## src/rtl/frame_rd_ctrl.sv

```systemverilog
// -----------------------------------------------------------------------------
// frame_rd_ctrl
//
// Read side of the frame buffer. Frames completed by the write controller are
// counted in avail_cnt. Each selected frame slot is read from memory line by
// line with AXI4 INCR bursts (one outstanding) and forwarded unchanged as a
// 64-bit AXI4-Stream video stream: tuser marks the first word of a frame and
// tlast the last word of every line. When a new slot is taken, the previously
// displayed slot is released to the writer with rd_done_stb_o.
//
// Optional build macro: FRAME_RD_CTRL_REPEAT_EN
//   defined   - with no new frame available, the current slot is read again so
//               the output stays continuous
//   undefined - the block waits in FRAME_SEL until a new frame is available
//
// Ports
//   clk_i            clock, all logic on its rising edge
//   rst_i            asynchronous active-high reset
//   wr_done_stb_i    pulse: the writer filled the next slot
//   rd_done_stb_o    pulse: the previously displayed slot is released
//   mem_aw/w/b_*     unused write channels, tied off
//   mem_ar*_o/_i     AXI4 read address channel
//   mem_r*_i/_o      AXI4 read data channel (rresp/rid not consumed)
//   video_*_o/_i     AXI4-Stream video output, 64-bit data
// -----------------------------------------------------------------------------
module frame_rd_ctrl #(
    parameter logic [63:0] START_ADDR    = 64'd0,
    parameter int unsigned FRAMES_AMOUNT = 3,
    parameter int unsigned FRAME_RES_Y   = 1080,
    parameter int unsigned FRAME_RES_X   = 1920,
    parameter int unsigned ADDR_WIDTH    = 32,
    parameter int unsigned BURST_LEN     = 16
) (
    input  logic                  clk_i,
    input  logic                  rst_i,
    input  logic                  wr_done_stb_i,
    output logic                  rd_done_stb_o,

    output logic                  mem_awvalid_o,
    output logic                  mem_wvalid_o,
    output logic                  mem_bready_o,

    output logic [3:0]            mem_arid_o,
    output logic [ADDR_WIDTH-1:0] mem_araddr_o,
    output logic [7:0]            mem_arlen_o,
    output logic [2:0]            mem_arsize_o,
    output logic [1:0]            mem_arburst_o,
    output logic                  mem_arvalid_o,
    input  logic                  mem_arready_i,

    input  logic [63:0]           mem_rdata_i,
    input  logic                  mem_rlast_i,
    input  logic                  mem_rvalid_i,
    output logic                  mem_rready_o,

    output logic [63:0]           video_tdata_o,
    output logic [7:0]            video_tkeep_o,
    output logic [7:0]            video_tstrb_o,
    output logic                  video_tuser_o,
    output logic                  video_tlast_o,
    output logic [3:0]            video_tid_o,
    output logic [3:0]            video_tdest_o,
    output logic                  video_tvalid_o,
    input  logic                  video_tready_i
);

    localparam int unsigned     WPL = (FRAME_RES_X + 3) / 4;
    localparam longint unsigned BPL = longint'(WPL) * 8;
    localparam longint unsigned BPF = BPL * longint'(FRAME_RES_Y);

    localparam int unsigned WC_W   = $clog2(WPL) + 1;
    localparam int unsigned LC_W   = $clog2(FRAME_RES_Y) + 1;
    localparam int unsigned AC_W   = $clog2(FRAMES_AMOUNT) + 1;
    localparam int unsigned SLOT_W = (FRAMES_AMOUNT > 1) ? $clog2(FRAMES_AMOUNT) : 1;

    localparam logic [ADDR_WIDTH-1:0] START_A    = ADDR_WIDTH'(START_ADDR);
    localparam logic [ADDR_WIDTH-1:0] BPF_A      = ADDR_WIDTH'(BPF);
    localparam logic [ADDR_WIDTH-1:0] WORD_BYTES = ADDR_WIDTH'(8);
    localparam logic [WC_W-1:0]       WPL_C      = WC_W'(WPL);
    localparam logic [WC_W-1:0]       LAST_WORD  = WC_W'(WPL - 1);
    localparam logic [LC_W-1:0]       LINES_C    = LC_W'(FRAME_RES_Y);
    localparam logic [AC_W-1:0]       AVAIL_MAX  = AC_W'(FRAMES_AMOUNT);
    localparam logic [SLOT_W-1:0]     SLOT_LAST  = SLOT_W'(FRAMES_AMOUNT - 1);

    // Partial last word: two keep bits per valid pixel.
    localparam int unsigned XREM      = FRAME_RES_X % 4;
    localparam logic [7:0]  LAST_KEEP = (XREM == 0) ? 8'hFF : 8'((1 << (XREM * 2)) - 1);

    typedef enum logic [1:0] {
        S_IDLE,
        S_FRAME_SEL,
        S_AR,
        S_R
    } state_t;

    state_t                  state_q, state_d;
    logic [AC_W-1:0]         avail_q, avail_d;
    logic                    first_q, first_d;
    logic [SLOT_W-1:0]       slot_q, slot_d;
    logic [ADDR_WIDTH-1:0]   base_q, base_d;
    logic [ADDR_WIDTH-1:0]   addr_q, addr_d;
    logic [WC_W-1:0]         word_q, word_d;
    logic [LC_W-1:0]         line_q, line_d;
    logic                    sof_q, sof_d;

    logic                    in_r;
    logic                    r_hs;
    logic                    take;
    logic                    strobe;
    logic [31:0]             remain;
    logic [31:0]             burst;

    always_comb begin
        state_d = state_q;
        avail_d = avail_q;
        first_d = first_q;
        slot_d  = slot_q;
        base_d  = base_q;
        addr_d  = addr_q;
        word_d  = word_q;
        line_d  = line_q;
        sof_d   = sof_q;
        take    = 1'b0;
        strobe  = 1'b0;
        in_r    = (state_q == S_R);
        r_hs    = in_r && mem_rvalid_i && video_tready_i;

        case (state_q)
            S_IDLE: begin
                state_d = S_FRAME_SEL;
            end
            S_FRAME_SEL: begin
                if (avail_q != '0) begin
                    take = 1'b1;
                    if (first_q) begin
                        // Very first frame after reset: nothing was displayed yet,
                        // so there is no slot to release.
                        first_d = 1'b0;
                        slot_d  = '0;
                        base_d  = START_A;
                    end else begin
                        strobe = 1'b1;
                        if (slot_q == SLOT_LAST) begin
                            slot_d = '0;
                            base_d = START_A;
                        end else begin
                            slot_d = slot_q + 1'b1;
                            base_d = base_q + BPF_A;
                        end
                    end
                    addr_d  = base_d;
                    line_d  = '0;
                    word_d  = '0;
                    sof_d   = 1'b1;
                    state_d = S_AR;
                end
`ifdef FRAME_RD_CTRL_REPEAT_EN
                else if (!first_q) begin
                    // Writer is behind: show the current slot again.
                    addr_d  = base_q;
                    line_d  = '0;
                    word_d  = '0;
                    sof_d   = 1'b1;
                    state_d = S_AR;
                end
`endif
            end
            S_AR: begin
                if (mem_arready_i) begin
                    state_d = S_R;
                end
            end
            S_R: begin
                if (r_hs) begin
                    // Lines are contiguous, so a running byte address equals
                    // slot base + line*BPL + word*8.
                    addr_d = addr_q + WORD_BYTES;
                    word_d = word_q + 1'b1;
                    sof_d  = 1'b0;
                    if (mem_rlast_i) begin
                        if (word_d == WPL_C) begin
                            word_d  = '0;
                            line_d  = line_q + 1'b1;
                            state_d = (line_d == LINES_C) ? S_FRAME_SEL : S_AR;
                        end else begin
                            state_d = S_AR;
                        end
                    end
                end
            end
            default: begin
                state_d = S_IDLE;
            end
        endcase

        // Increment and take in the same cycle cancel out.
        if (wr_done_stb_i && !take) begin
            if (avail_q != AVAIL_MAX) begin
                avail_d = avail_q + 1'b1;
            end
        end else if (take && !wr_done_stb_i) begin
            avail_d = avail_q - 1'b1;
        end
    end

    always_ff @(posedge clk_i or posedge rst_i) begin
        if (rst_i) begin
            state_q <= S_IDLE;
            avail_q <= '0;
            first_q <= 1'b1;
            slot_q  <= '0;
            base_q  <= START_A;
            addr_q  <= START_A;
            word_q  <= '0;
            line_q  <= '0;
            sof_q   <= 1'b0;
        end else begin
            state_q <= state_d;
            avail_q <= avail_d;
            first_q <= first_d;
            slot_q  <= slot_d;
            base_q  <= base_d;
            addr_q  <= addr_d;
            word_q  <= word_d;
            line_q  <= line_d;
            sof_q   <= sof_d;
        end
    end

    // Burst length: whatever is left of the line, capped at BURST_LEN.
    always_comb begin
        remain = WPL - 32'(word_q);
        burst  = (remain < BURST_LEN) ? remain : BURST_LEN;
    end

    assign rd_done_stb_o = strobe;

    assign mem_awvalid_o = 1'b0;
    assign mem_wvalid_o  = 1'b0;
    assign mem_bready_o  = 1'b1;

    assign mem_arvalid_o = (state_q == S_AR);
    assign mem_araddr_o  = addr_q;
    assign mem_arlen_o   = 8'(burst - 32'd1);
    assign mem_arsize_o  = 3'd3;
    assign mem_arburst_o = 2'b01;
    assign mem_arid_o    = 4'd0;

    // R data passes straight through; rready mirrors tready so a stalled
    // consumer holds the memory beat in place.
    assign mem_rready_o   = in_r && video_tready_i;
    assign video_tvalid_o = in_r && mem_rvalid_i;
    assign video_tdata_o  = in_r ? mem_rdata_i : 64'd0;
    assign video_tuser_o  = in_r && sof_q;
    assign video_tlast_o  = in_r && (word_q == LAST_WORD);
    assign video_tkeep_o  = in_r ? ((word_q == LAST_WORD) ? LAST_KEEP : 8'hFF) : 8'h00;
    assign video_tstrb_o  = video_tkeep_o;
    assign video_tid_o    = 4'd0;
    assign video_tdest_o  = 4'd0;

endmodule

```

## config.mk

```make
export PLATFORM = asap7
export DESIGN_NAME = frame_rd_ctrl
export DESIGN_NICKNAME = d
export VERILOG_FILES = /design/src/rtl/frame_rd_ctrl.sv
export SDC_FILE = /design/constraint.sdc
export NUM_CORES = 1
export LEC_CHECK = 0
export BUFFER_PORTS_ARGS = -buffer_cell BUFx4_ASAP7_75t_R
export CORE_ASPECT_RATIO = 1.4
export CORE_MARGIN = 0.75
export CORE_UTILIZATION = 57
export CORNER = WC
export DETAILED_ROUTE_END_ITERATION = 10
export PLACE_DENSITY = 0.95
export SLEW_MARGIN = 15
export SYNTH_ARGS = -nofsm -noshare
export SYNTH_HDL_FRONTEND = slang
export SYNTH_SLANG_ARGS = --single-unit
export TNS_END_PERCENT = 50
```

## constraint.sdc

```tcl
# times in ps, capacitances in fF
create_clock -name clk_i -period 1291 [get_ports clk_i]
set_input_delay 129.1 -clock clk_i [delete_from_list [all_inputs] [get_ports clk_i]]
set_output_delay 129.1 -clock clk_i [all_outputs]
set_load 2 [all_outputs]
```

==> impl_metrics.py, run 1 <==
metrics = {
    "status": {
        "outcome": "completed",
    },
    "sta": {
        "tightest_slew_ps": 252.2,
        "max_freq_mhz": 1319,
        "finalMaxSlewViolations": 0,
        "slew_headroom": 0.2119,
        "post-route-min-period_ps": 758.0,
        "setup_violations": 0,
        "tns_ps": 0,
        "rsz0062_at_grt": "no",
        "skew_ps": 8.009,
        "finalCritPeriodShare": 0.5872,
        "hold_viol": 0,
    },
    "clock_tree": {
        "ctsResizeCount": 0,
        "cts_tree": "built",
        "cts_root_buf": "BUFx4",
        "ctsHoldBuffers": 0,
        "clk_path_buf_depth": 2,
        "cts_made_buffers": 9,
        "clock_sinks": 95,
        "post-cts-setup-buffers": 0,
        "insertion_delay_ps": 98,
        "htree_levels": 3,
        "path_clk_slew_ps": 41,
    },
    "finish": {
        "syn_to_final_growth_pct": 27.33,
        "antenna_cells": 0,
        "layout.nets": 991,
        "final_area_sq_um": 113.5,
        "drive_gt1_frac": 0.4292,
    },
    "global_routing": {
        "grt_pass1_vias": 6304,
        "grt_usage": 0.1236,
        "grt_start_max_net_pins": 65,
        "overflow": 0,
        "grt_first_pass_wirelength_microns": 3186,
    },
    "hold_path": {
        "worstHoldPathType": "primary input to async pin",
    },
    "logic_synthesis": {
        "synth_area_leader_cell": "DFFASRHQNx1",
        "synth_area_per_cell_sq_um": 0.1323,
        "synthCells": 674,
        "ys_warn_count": 1,
        "synth_area_leaders": "DFFASRHQNx1 (40%), AND2x2 (8.6%), BUFx2 (6.1%), AO21x1 (5.4%), OAI21x1 (4.3%)",
        "netlist_area_sq_um": 89.14,
        "postSynth.asyncResetShare": 1.000,
        "synth-seq-cells": 95,
        "ys_seq_area_frac": 0.4040,
        "synth_cell_type_count": 43,
        "synth-main-ff-cell": "DFFASRHQNx1",
        "yosys.area.top_type_share": 0.4040,
    },
    "pwr": {
        "p_total_uw": 154.5,
        "pwr_density_cell_nw_per_um2": 1361,
        "max-vdd-ir-drop_uv": 809.1,
        "power.leakage_uw": 1.387,
    },
    "critical_path": {
        "rrSetupSlack_ps": 625,
        "worst_setup_path_end_kind": "output port",
        "r2r-start": "state_q[0]$_DFFE_PP0P_",
        "cp_max_fo": 48,
        "crit_slowest_cell": "BUFx2",
        "startpoint_type": "register",
        "crit_path_cell_trace": "OR2x2 -> INVx3 -> BUFx2 -> AND2x2 -> BUFx4",
        "reg2reg_depth": 8,
        "r2r_end": "line_q[11]$_DFFE_PP0P_",
        "required_ps": 1162,
        "cp_data_arrival_time_ps": 629,
        "cp.depth": 5,
        "crit_buf_inv": 3,
        "crit_type": "register to output port",
        "path_delay_family": "buffers and inverters",
        "max_stage_delay_ps": 146,
    },
    "floorplanning": {
        "core_sq_um": 153.5,
        "die-area_sq_um": 196.7,
        "die_w_microns": 12.07,
        "die_h_microns": 16.30,
        "io_pins": 217,
        "rows": 54,
        "initial_core_util": 0.5806,
    },
    "placed_design": {
        "dp_hpwl_microns": 1555,
        "gp_congestion": 0.5763,
        "portBuffers": 196,
        "placed_area_sq_um": 111.6,
    },
    "detailed_routing": {
        "drt_iter0_markers": 208,
        "firstDrtPassIters": 4,
        "routedWlPerCell_microns": 1.955,
        "drt-m2-wl_microns": 656,
        "ant_nets": 0,
        "dr_wl_m4_microns": 273,
        "viasPerCell": 6.768,
        "vias": 6991,
        "wl_m3_microns": 1017,
        "wl_microns": 2020,
        "drcViolationCount": 0,
    },
    "flow_run": {
        "maxCapViolations": 0,
    },
}
-- through the flow --
stage | utilization | std cells | hold slack [ps] | worst slack, ps
3_3_place_gp | 0.7272 | 1017 | 82.62 | 639.0
4_1_cts | 0.7393 | 1033 | 82.53 | 533.3
3_5_place_dp | 0.7272 | 1017 | 83.23 | 629.8
6_report | 0.7393 | 1033 | 76.18 | 533.0
2_1_floorplan | - | 787 | 79.05 | 582.7
5_1_grt | 0.7393 | 1033 | 80.69 | 502.8
-- worst reg2reg max path, stage by stage, from the launching register on --
cell         delay, ps
DFFASRHQNx1        121
OR2x2               67
INVx3               79
AND3x1              57
BUFx2               86
OAI21x1             65
OR3x1               89
OA21x2              50
OAI22x1             20
-- per-layer routing --
| layer | vias to the layer above | global-route usage | share of wire |
|---|---|---|---|
| M7 | - | 0 | 0 |
| M2 | 3709 | 0.2758 | 0.32 |
| M5 | 0 | 0.03654 | 0.036 |
| M4 | 81 | 0.03764 | 0.14 |
| M3 | 593 | 0.2556 | 0.50 |
| M1 | 2608 | - | - |
| M6 | 0 | 0 | 0 |
-- registers in the layout (all words and copies together), names as in the netlist --
signal,flops
base_q,32
mem_araddr_o,32
line_q,12
word_q,10
avail_q,3
slot_q,2
state_q,2
first_q,1
sof_q,1
-- cell usage in the layout (no fill, tap or decap), drive strengths merged, types with 6 or more instances in the layout --
master	instances
BUF	215
TIEHI	99
DFFASRHQN	95
AND2	89
INV	75
AO21	55
OAI21	33
NOR2	31
OR3	30
OA21	24
AND3	22
XNOR2	17
TIELO	16
OR2	16
OR4	16
OR5	12
NAND2	11
AND4	10
OA211	9
XOR2	8
AO32	7
AOI21	7
AO221	6
AO22	6
-- area by class of cell --
type	instances	area [sq um]
multi-input combinational	425	43.78
fill	772	40.02
sequential	95	36.01
timing repair buffer	202	20.44
tie	115	5.030
inverter	72	3.222
tap	108	3.149
clock buffer	13	1.604
clock inverter	3	0.2624
-- cell usage after synthesis, types with 15 or more instances --
library cell / instances
BUFx2: 75
AO21x1: 55
OR2x2: 15
XNOR2x2: 16
AND2x2: 88
OAI21x1: 33
AND3x1: 22
DFFASRHQNx1: 95
OA21x2: 24
NOR2x1: 31
INVx1: 72
OR3x1: 30
-- where the power goes --
part / leakage (uW) / total, uW / switching [uW] / internal (uW)
clock: 0.0328 / 41.8 / 22.7 / 19.0
sequential: 0.191 / 59.0 / 7.79 / 51.0
combinational: 1.16 / 53.8 / 22.6 / 30.0
-- worst max path at each step --
stage	startpoint	to
after floorplan	rst_i	first_q$_DFFE_PP1P_
after global placement	state_q[0]$_DFFE_PP0P_	line_q[11]$_DFFE_PP0P_
after detailed placement	state_q[0]$_DFFE_PP0P_	line_q[11]$_DFFE_PP0P_
after CTS	state_q[0]$_DFFE_PP0P_	video_tdata_o[21]
after global routing	state_q[0]$_DFFE_PP0P_	video_tdata_o[6]
final	state_q[0]$_DFFE_PP0P_	video_tdata_o[23]
-- kinds of logic after synthesis --
logic type                share of synthesized area
AOI/OAI and AO/OA                            0.1904
xor gates and xnor gates                    0.04514
buffers and inverters                        0.1039
DFF                                          0.4040
other                                     0.0009814
and+or+nand+nor                              0.2556
(Power assumes the default switching activity.)
==> inputs of run 2 (changes only) <==
Settings changed: CORE_UTILIZATION 57 to 48, PLACE_DENSITY 0.95 to 0.9.
Clock period 1291 ps to 640 ps, I/O delays scaled along.
==> run 2 against run 1 <==
Against the previous run: clock-buffer cell count down 2; clock skew up 0.39 ps; first-iteration DRC count up 29%; combinational power up 100%; sequential cell count unchanged; sequential share of layout area down 0.22 points; sequential power up 98%; hold slack worse by 68 ps.
==> impl_metrics.py, run 2 (synthesis results as in run 1) <==
metrics = {
    "status": {
        "outcome": "completed",
    },
    "floorplanning": {
        "initial_core_util": 0.4865,
        "die_h_microns": 17.62,
        "die-area_sq_um": 229.4,
        "die_w_microns": 13.02,
        "rows": 59,
        "core_sq_um": 183.2,
        "io_pins": 217,
    },
    "clock_tree": {
        "cts_tree": "built",
        "htree_levels": 3,
        "cts_made_buffers": 9,
        "cts_root_buf": "BUFx4",
        "ctsHoldBuffers": 0,
        "path_clk_slew_ps": 46,
        "post-cts-setup-buffers": 0,
        "insertion_delay_ps": 98,
        "clk_path_buf_depth": 2,
        "clock_sinks": 95,
    },
    "critical_path": {
        "path_delay_family": "buffers and inverters",
        "r2r-start": "mem_araddr_o[4]$_DFFE_PP0P_",
        "endpoint": "video_tdata_o[13]",
        "cp_data_arrival_time_ps": 555,
        "crit_type": "register to output port",
        "max_stage_delay_ps": 122,
        "startpoint_type": "register",
        "crit_start": "state_q[0]$_DFFE_PP0P_",
        "cp.depth": 5,
        "worst_setup_path_end_kind": "output port",
        "required_ps": 576,
        "cp_max_fo": 79,
        "crit_path_cell_trace": "OR2x2 -> INVx3 -> BUFx5 -> AND2x2 -> BUFx4",
        "rrSetupSlack_ps": 51,
        "r2r_end": "mem_araddr_o[26]$_DFFE_PP0P_",
        "crit_buf_inv": 3,
        "crit_slowest_cell": "DFFASRHQNx1",
        "reg2reg_depth": 6,
    },
    "finish": {
        "antenna_cells": 0,
        "final_util": 0.6238,
        "multi_input_area_sq_um": 43.78,
        "drive_gt1_frac": 0.4323,
        "layout.nets": 996,
        "seqCellArea_sq_um": 36.01,
        "layout_common_cells": "BUFx4 (205), TIEHIx1 (99), DFFASRHQNx1 (95), AND2x2 (88), INVx1 (70)",
        "syn_to_final_growth_pct": 28.21,
        "final_common_cell": "BUFx4",
        "nFillCells": 932,
    },
    "sta": {
        "finalMaxSlewViolations": 0,
        "hold_viol": 0,
        "slew_headroom": 0.3268,
        "tightest_slew_ps": 215.4,
        "rsz0062_at_grt": "no",
        "post-route-min-period_ps": 618.5,
        "max_freq_mhz": 1617,
        "setup_violations": 0,
        "skew_ps": 8.400,
        "tns_ps": 0,
        "finalCritPeriodShare": 0.9664,
    },
    "placed_design": {
        "portBuffers": 196,
        "gp_congestion": 0.5972,
        "dp_hpwl_microns": 1572,
    },
    "global_routing": {
        "overflow": 0,
        "grt_usage": 0.1069,
        "grt_start_max_net_pins": 80,
        "grt_pass1_vias": 6479,
        "grt_first_pass_wirelength_microns": 3158,
    },
    "detailed_routing": {
        "drt_iter0_markers": 268,
        "wl_microns": 2029,
        "drcViolationCount": 0,
        "vias": 7081,
        "firstDrtPassIters": 4,
        "viasPerCell": 6.757,
        "routedWlPerCell_microns": 1.936,
        "ant_nets": 0,
    },
    "hold_path": {
        "worstHoldPathType": "primary input to async pin",
    },
    "pwr": {
        "power.leakage_uw": 1.393,
        "pwr_density_cell_nw_per_um2": 2671,
        "max-vdd-ir-drop_uv": 1261,
    },
    "flow_run": {
        "maxCapViolations": 0,
    },
}
==> run 2: how the worst min path moves through the flow <==
stage,slack [ps],end,depth (start not counted),startpoint
2_1_floorplan,79,mem_araddr_o[0]$_DFFE_PP0P_,1,mem_araddr_o[0]$_DFFE_PP0P_
3_3_place_gp,82,mem_araddr_o[2]$_DFFE_PP0P_,1,mem_araddr_o[2]$_DFFE_PP0P_
3_5_place_dp,83,mem_araddr_o[1]$_DFFE_PP0P_,1,mem_araddr_o[1]$_DFFE_PP0P_
4_1_cts,15,mem_araddr_o[0]$_DFFE_PP0P_,2,rst_i
5_1_grt,8,mem_araddr_o[0]$_DFFE_PP0P_,2,rst_i
6_report,8,mem_araddr_o[0]$_DFFE_PP0P_,2,rst_i
==> run 2: final cells by class <==
class / instances / share of cell area
clock buffers: 11 / 0.01046
clock inverters: 5 / 0.005996
inverters: 72 / 0.02819
multi-input cells: 425 / 0.3831
flip-flops and latches: 95 / 0.3151
well taps: 118 / 0.03011
tie cells: 115 / 0.04401
repair buffers: 207 / 0.1831
==> run 2: repair_timing <==
action	4_1_cts	5_1_grt
resized for setup	1	2
endpoints found under the setup margin	59	61
gates cloned	0	0
==> run 2: where the power goes <==
group / switching (uW) / total [uW] / leakage [uW] / internal [uW]
logic: 46.8 / 109 / 1.17 / 61.4
clock network: 48.6 / 78.6 / 0.0279 / 30.0
registers: 14.3 / 117 / 0.191 / 103
==> run 2: metrics by stage <==
stage,power [uW],cells,worst slack [ps],instance area (sq um),hold slack (ps)
global route,315.5,1048,3.109,114.3,7.703
global placement,228.6,1032,63.29,112.4,81.94
CTS,306.1,1048,1.772,114.3,14.73
finish,305.3,1048,21.48,114.3,8.048
floorplan,189.2,787,75.61,94.10,79.05
detailed placement,230.0,1032,58.78,112.4,82.81
==> run 2: metal layers <==
| layer | wire length, microns | global-route usage | up-vias |
|---|---|---|---|
| M7 | 0 | 0 | - |
| M6 | 0 | 0 | 0 |
| M5 | 69 | 0.03053 | 0 |
| M4 | 305 | 0.04153 | 78 |
| M3 | 1028 | 0.2328 | 615 |
| M2 | 625 | 0.2170 | 3771 |
| M1 | - | - | 2617 |
==> inputs of run 3 (changes only) <==
Settings changed: BUFFER_PORTS_ARGS -buffer_cell BUFx4_ASAP7_75t_R to -buffer_cell BUFx2_ASAP7_75t_R, CORE_UTILIZATION 48 to 49, CTS_BUF_LIST set to BUFx4_ASAP7_75t_R, PLACE_DENSITY 0.9 to 0.91.
==> run 3 against run 2 <==
Against the previous run: sequential share of layout area up 1.8 points; clock-buffer cell count shrank 2; die area is 1.8% lower; worst setup slack better by 2.0 ps; critical endpoint is now video_tdata_o[44]; highest routed layer unchanged.
==> impl_metrics.py, run 3 (synthesis results as in run 1) <==
metrics = {
    "finish": {
        "antenna_cells": 0,
        "nFillCells": 897,
        "drive_gt1_frac": 0.4310,
        "syn_to_final_growth_pct": 21.17,
        "final_area_sq_um": 108.0,
        "layout.nets": 994,
        "seqCellArea_sq_um": 36.01,
        "final_util": 0.6082,
        "layout_common_cells": "BUFx2 (201), TIEHIx1 (99), DFFASRHQNx1 (95), AND2x2 (88), INVx1 (70)",
        "multi_input_area_sq_um": 43.78,
        "fin_cells": 1044,
        "final_common_cell": "BUFx2",
    },
    "sta": {
        "skew_ps": 8.473,
        "tns_ps": 0,
        "finalMaxSlewViolations": 0,
        "tightest_slew_ps": 217.1,
        "hold_viol": 0,
        "post-route-min-period_ps": 616.5,
        "setup_violations": 0,
        "slew_headroom": 0.3214,
        "finalCritPeriodShare": 0.9633,
        "max_freq_mhz": 1622,
        "rsz0062_at_grt": "no",
    },
    "clock_tree": {
        "clk_path_buf_depth": 2,
        "insertion_delay_ps": 99,
        "path_clk_slew_ps": 43,
        "cts_tree": "built",
        "clock_sinks": 95,
        "cts_made_buffers": 9,
        "ctsResizeCount": 0,
        "htree_levels": 3,
        "cts_root_buf": "BUFx4",
    },
    "detailed_routing": {
        "drt_iter0_markers": 195,
        "ant_nets": 0,
        "drt-m2-wl_microns": 611,
        "drcViolationCount": 0,
        "firstDrtPassIters": 5,
        "wl_microns": 1988,
        "dr_wl_m4_microns": 300,
        "routedWlPerCell_microns": 1.904,
        "vias": 7019,
        "wl_m3_microns": 1017,
        "viasPerCell": 6.723,
    },
    "critical_path": {
        "reg2reg_depth": 6,
        "crit_type": "register to output port",
        "required_ps": 576,
        "worst_setup_path_end_kind": "output port",
        "r2r-start": "mem_araddr_o[4]$_DFFE_PP0P_",
        "rrSetupSlack_ps": 50,
        "cp_data_arrival_time_ps": 552,
        "startpoint_type": "register",
        "cp_max_fo": 82,
        "r2r_end": "mem_araddr_o[26]$_DFFE_PP0P_",
    },
    "placed_design": {
        "portBuffers": 196,
        "dp_hpwl_microns": 1519,
        "dp.cells": 1027,
        "placed_area_sq_um": 106.5,
        "gp_congestion": 0.6047,
    },
    "flow_run": {
        "maxCapViolations": 0,
    },
    "hold_path": {
        "worstHoldPathType": "primary input to async pin",
    },
    "floorplanning": {
        "die_h_microns": 17.46,
        "initial_core_util": 0.5020,
        "core_sq_um": 177.6,
        "rows": 58,
        "die-area_sq_um": 225.2,
        "io_pins": 217,
        "die_w_microns": 12.90,
    },
    "pwr": {
        "p_total_uw": 283.5,
        "max-vdd-ir-drop_uv": 952.8,
        "pwr_density_cell_nw_per_um2": 2625,
        "power.leakage_uw": 1.209,
    },
    "global_routing": {
        "grt_pass1_vias": 6400,
        "overflow": 0,
        "grt_start_max_net_pins": 83,
        "grt_usage": 0.1062,
        "grt_first_pass_wirelength_microns": 3116,
    },
    "status": {
        "outcome": "completed",
    },
}
run 3: cell types whose count changed in the layout (fill, tap and decap cells not counted), sizes merged:
cell     delta
BUF         -4
CKINVDC     -1
INV         +3
run 3: worst max path at each step:
stage,start,depth (start not counted),end
after detailed placement,mem_araddr_o[4]$_DFFE_PP0P_,6,mem_araddr_o[26]$_DFFE_PP0P_
after global routing,state_q[0]$_DFFE_PP0P_,5,video_tdata_o[44]
final,state_q[0]$_DFFE_PP0P_,5,video_tdata_o[44]
after global placement,mem_araddr_o[4]$_DFFE_PP0P_,6,mem_araddr_o[31]$_DFFE_PP0P_
after CTS,state_q[0]$_DFFE_PP0P_,5,video_tdata_o[44]
after floorplan,mem_araddr_o[3]$_DFFE_PP0P_,8,mem_araddr_o[26]$_DFFE_PP0P_
run 3: worst max-delay path: stages (launching register included):
cell,delay [ps]
DFFASRHQNx1,122
OR2x2,69
INVx3,45
BUFx5,98
AND2x2,62
BUFx2,34
run 3: area by class of cell:
cell class	count	area share
Tie cell	115	0.04657
Clock inverter	7	0.004725
Timing Repair Buffer	205	0.1403
Tap cell	116	0.03132
Inverter	72	0.02983
Clock buffer	9	0.008504
Sequential cell	95	0.3334
Multi-Input combinational cell	425	0.4054
run 3: layer usage:
metal	vias up	track usage	part of all wire
M1	2613	-	-
M2	3715	0.2196	0.31
M3	614	0.2300	0.51
M4	77	0.04040	0.15
M5	0	0.02903	0.030
M6	0	0	0
M7	-	0	0
run 3: per-stage QoR:
stage                     setup slack [ps]  hold WS, ps
after CTS                            30.54        24.47
after global placement               63.22        82.46
after floorplan                      75.61        79.05
after global routing                 7.496        25.59
after detailed placement             55.75        82.59
final                                23.51        23.16
run 3: where the power goes:
part / leakage, uW / internal (uW) / switching [uW]
registers: 0.191 / 103 / 13.6
logic: 0.995 / 48.2 / 47.5
clock network: 0.0223 / 23.3 / 46.9
total: 1.21 / 174 / 108
run 3: what timing repair did:
action	CTS	global route
endpoints found under the hold margin	7	0
hold buffers	1	0
setup buffers	0	0
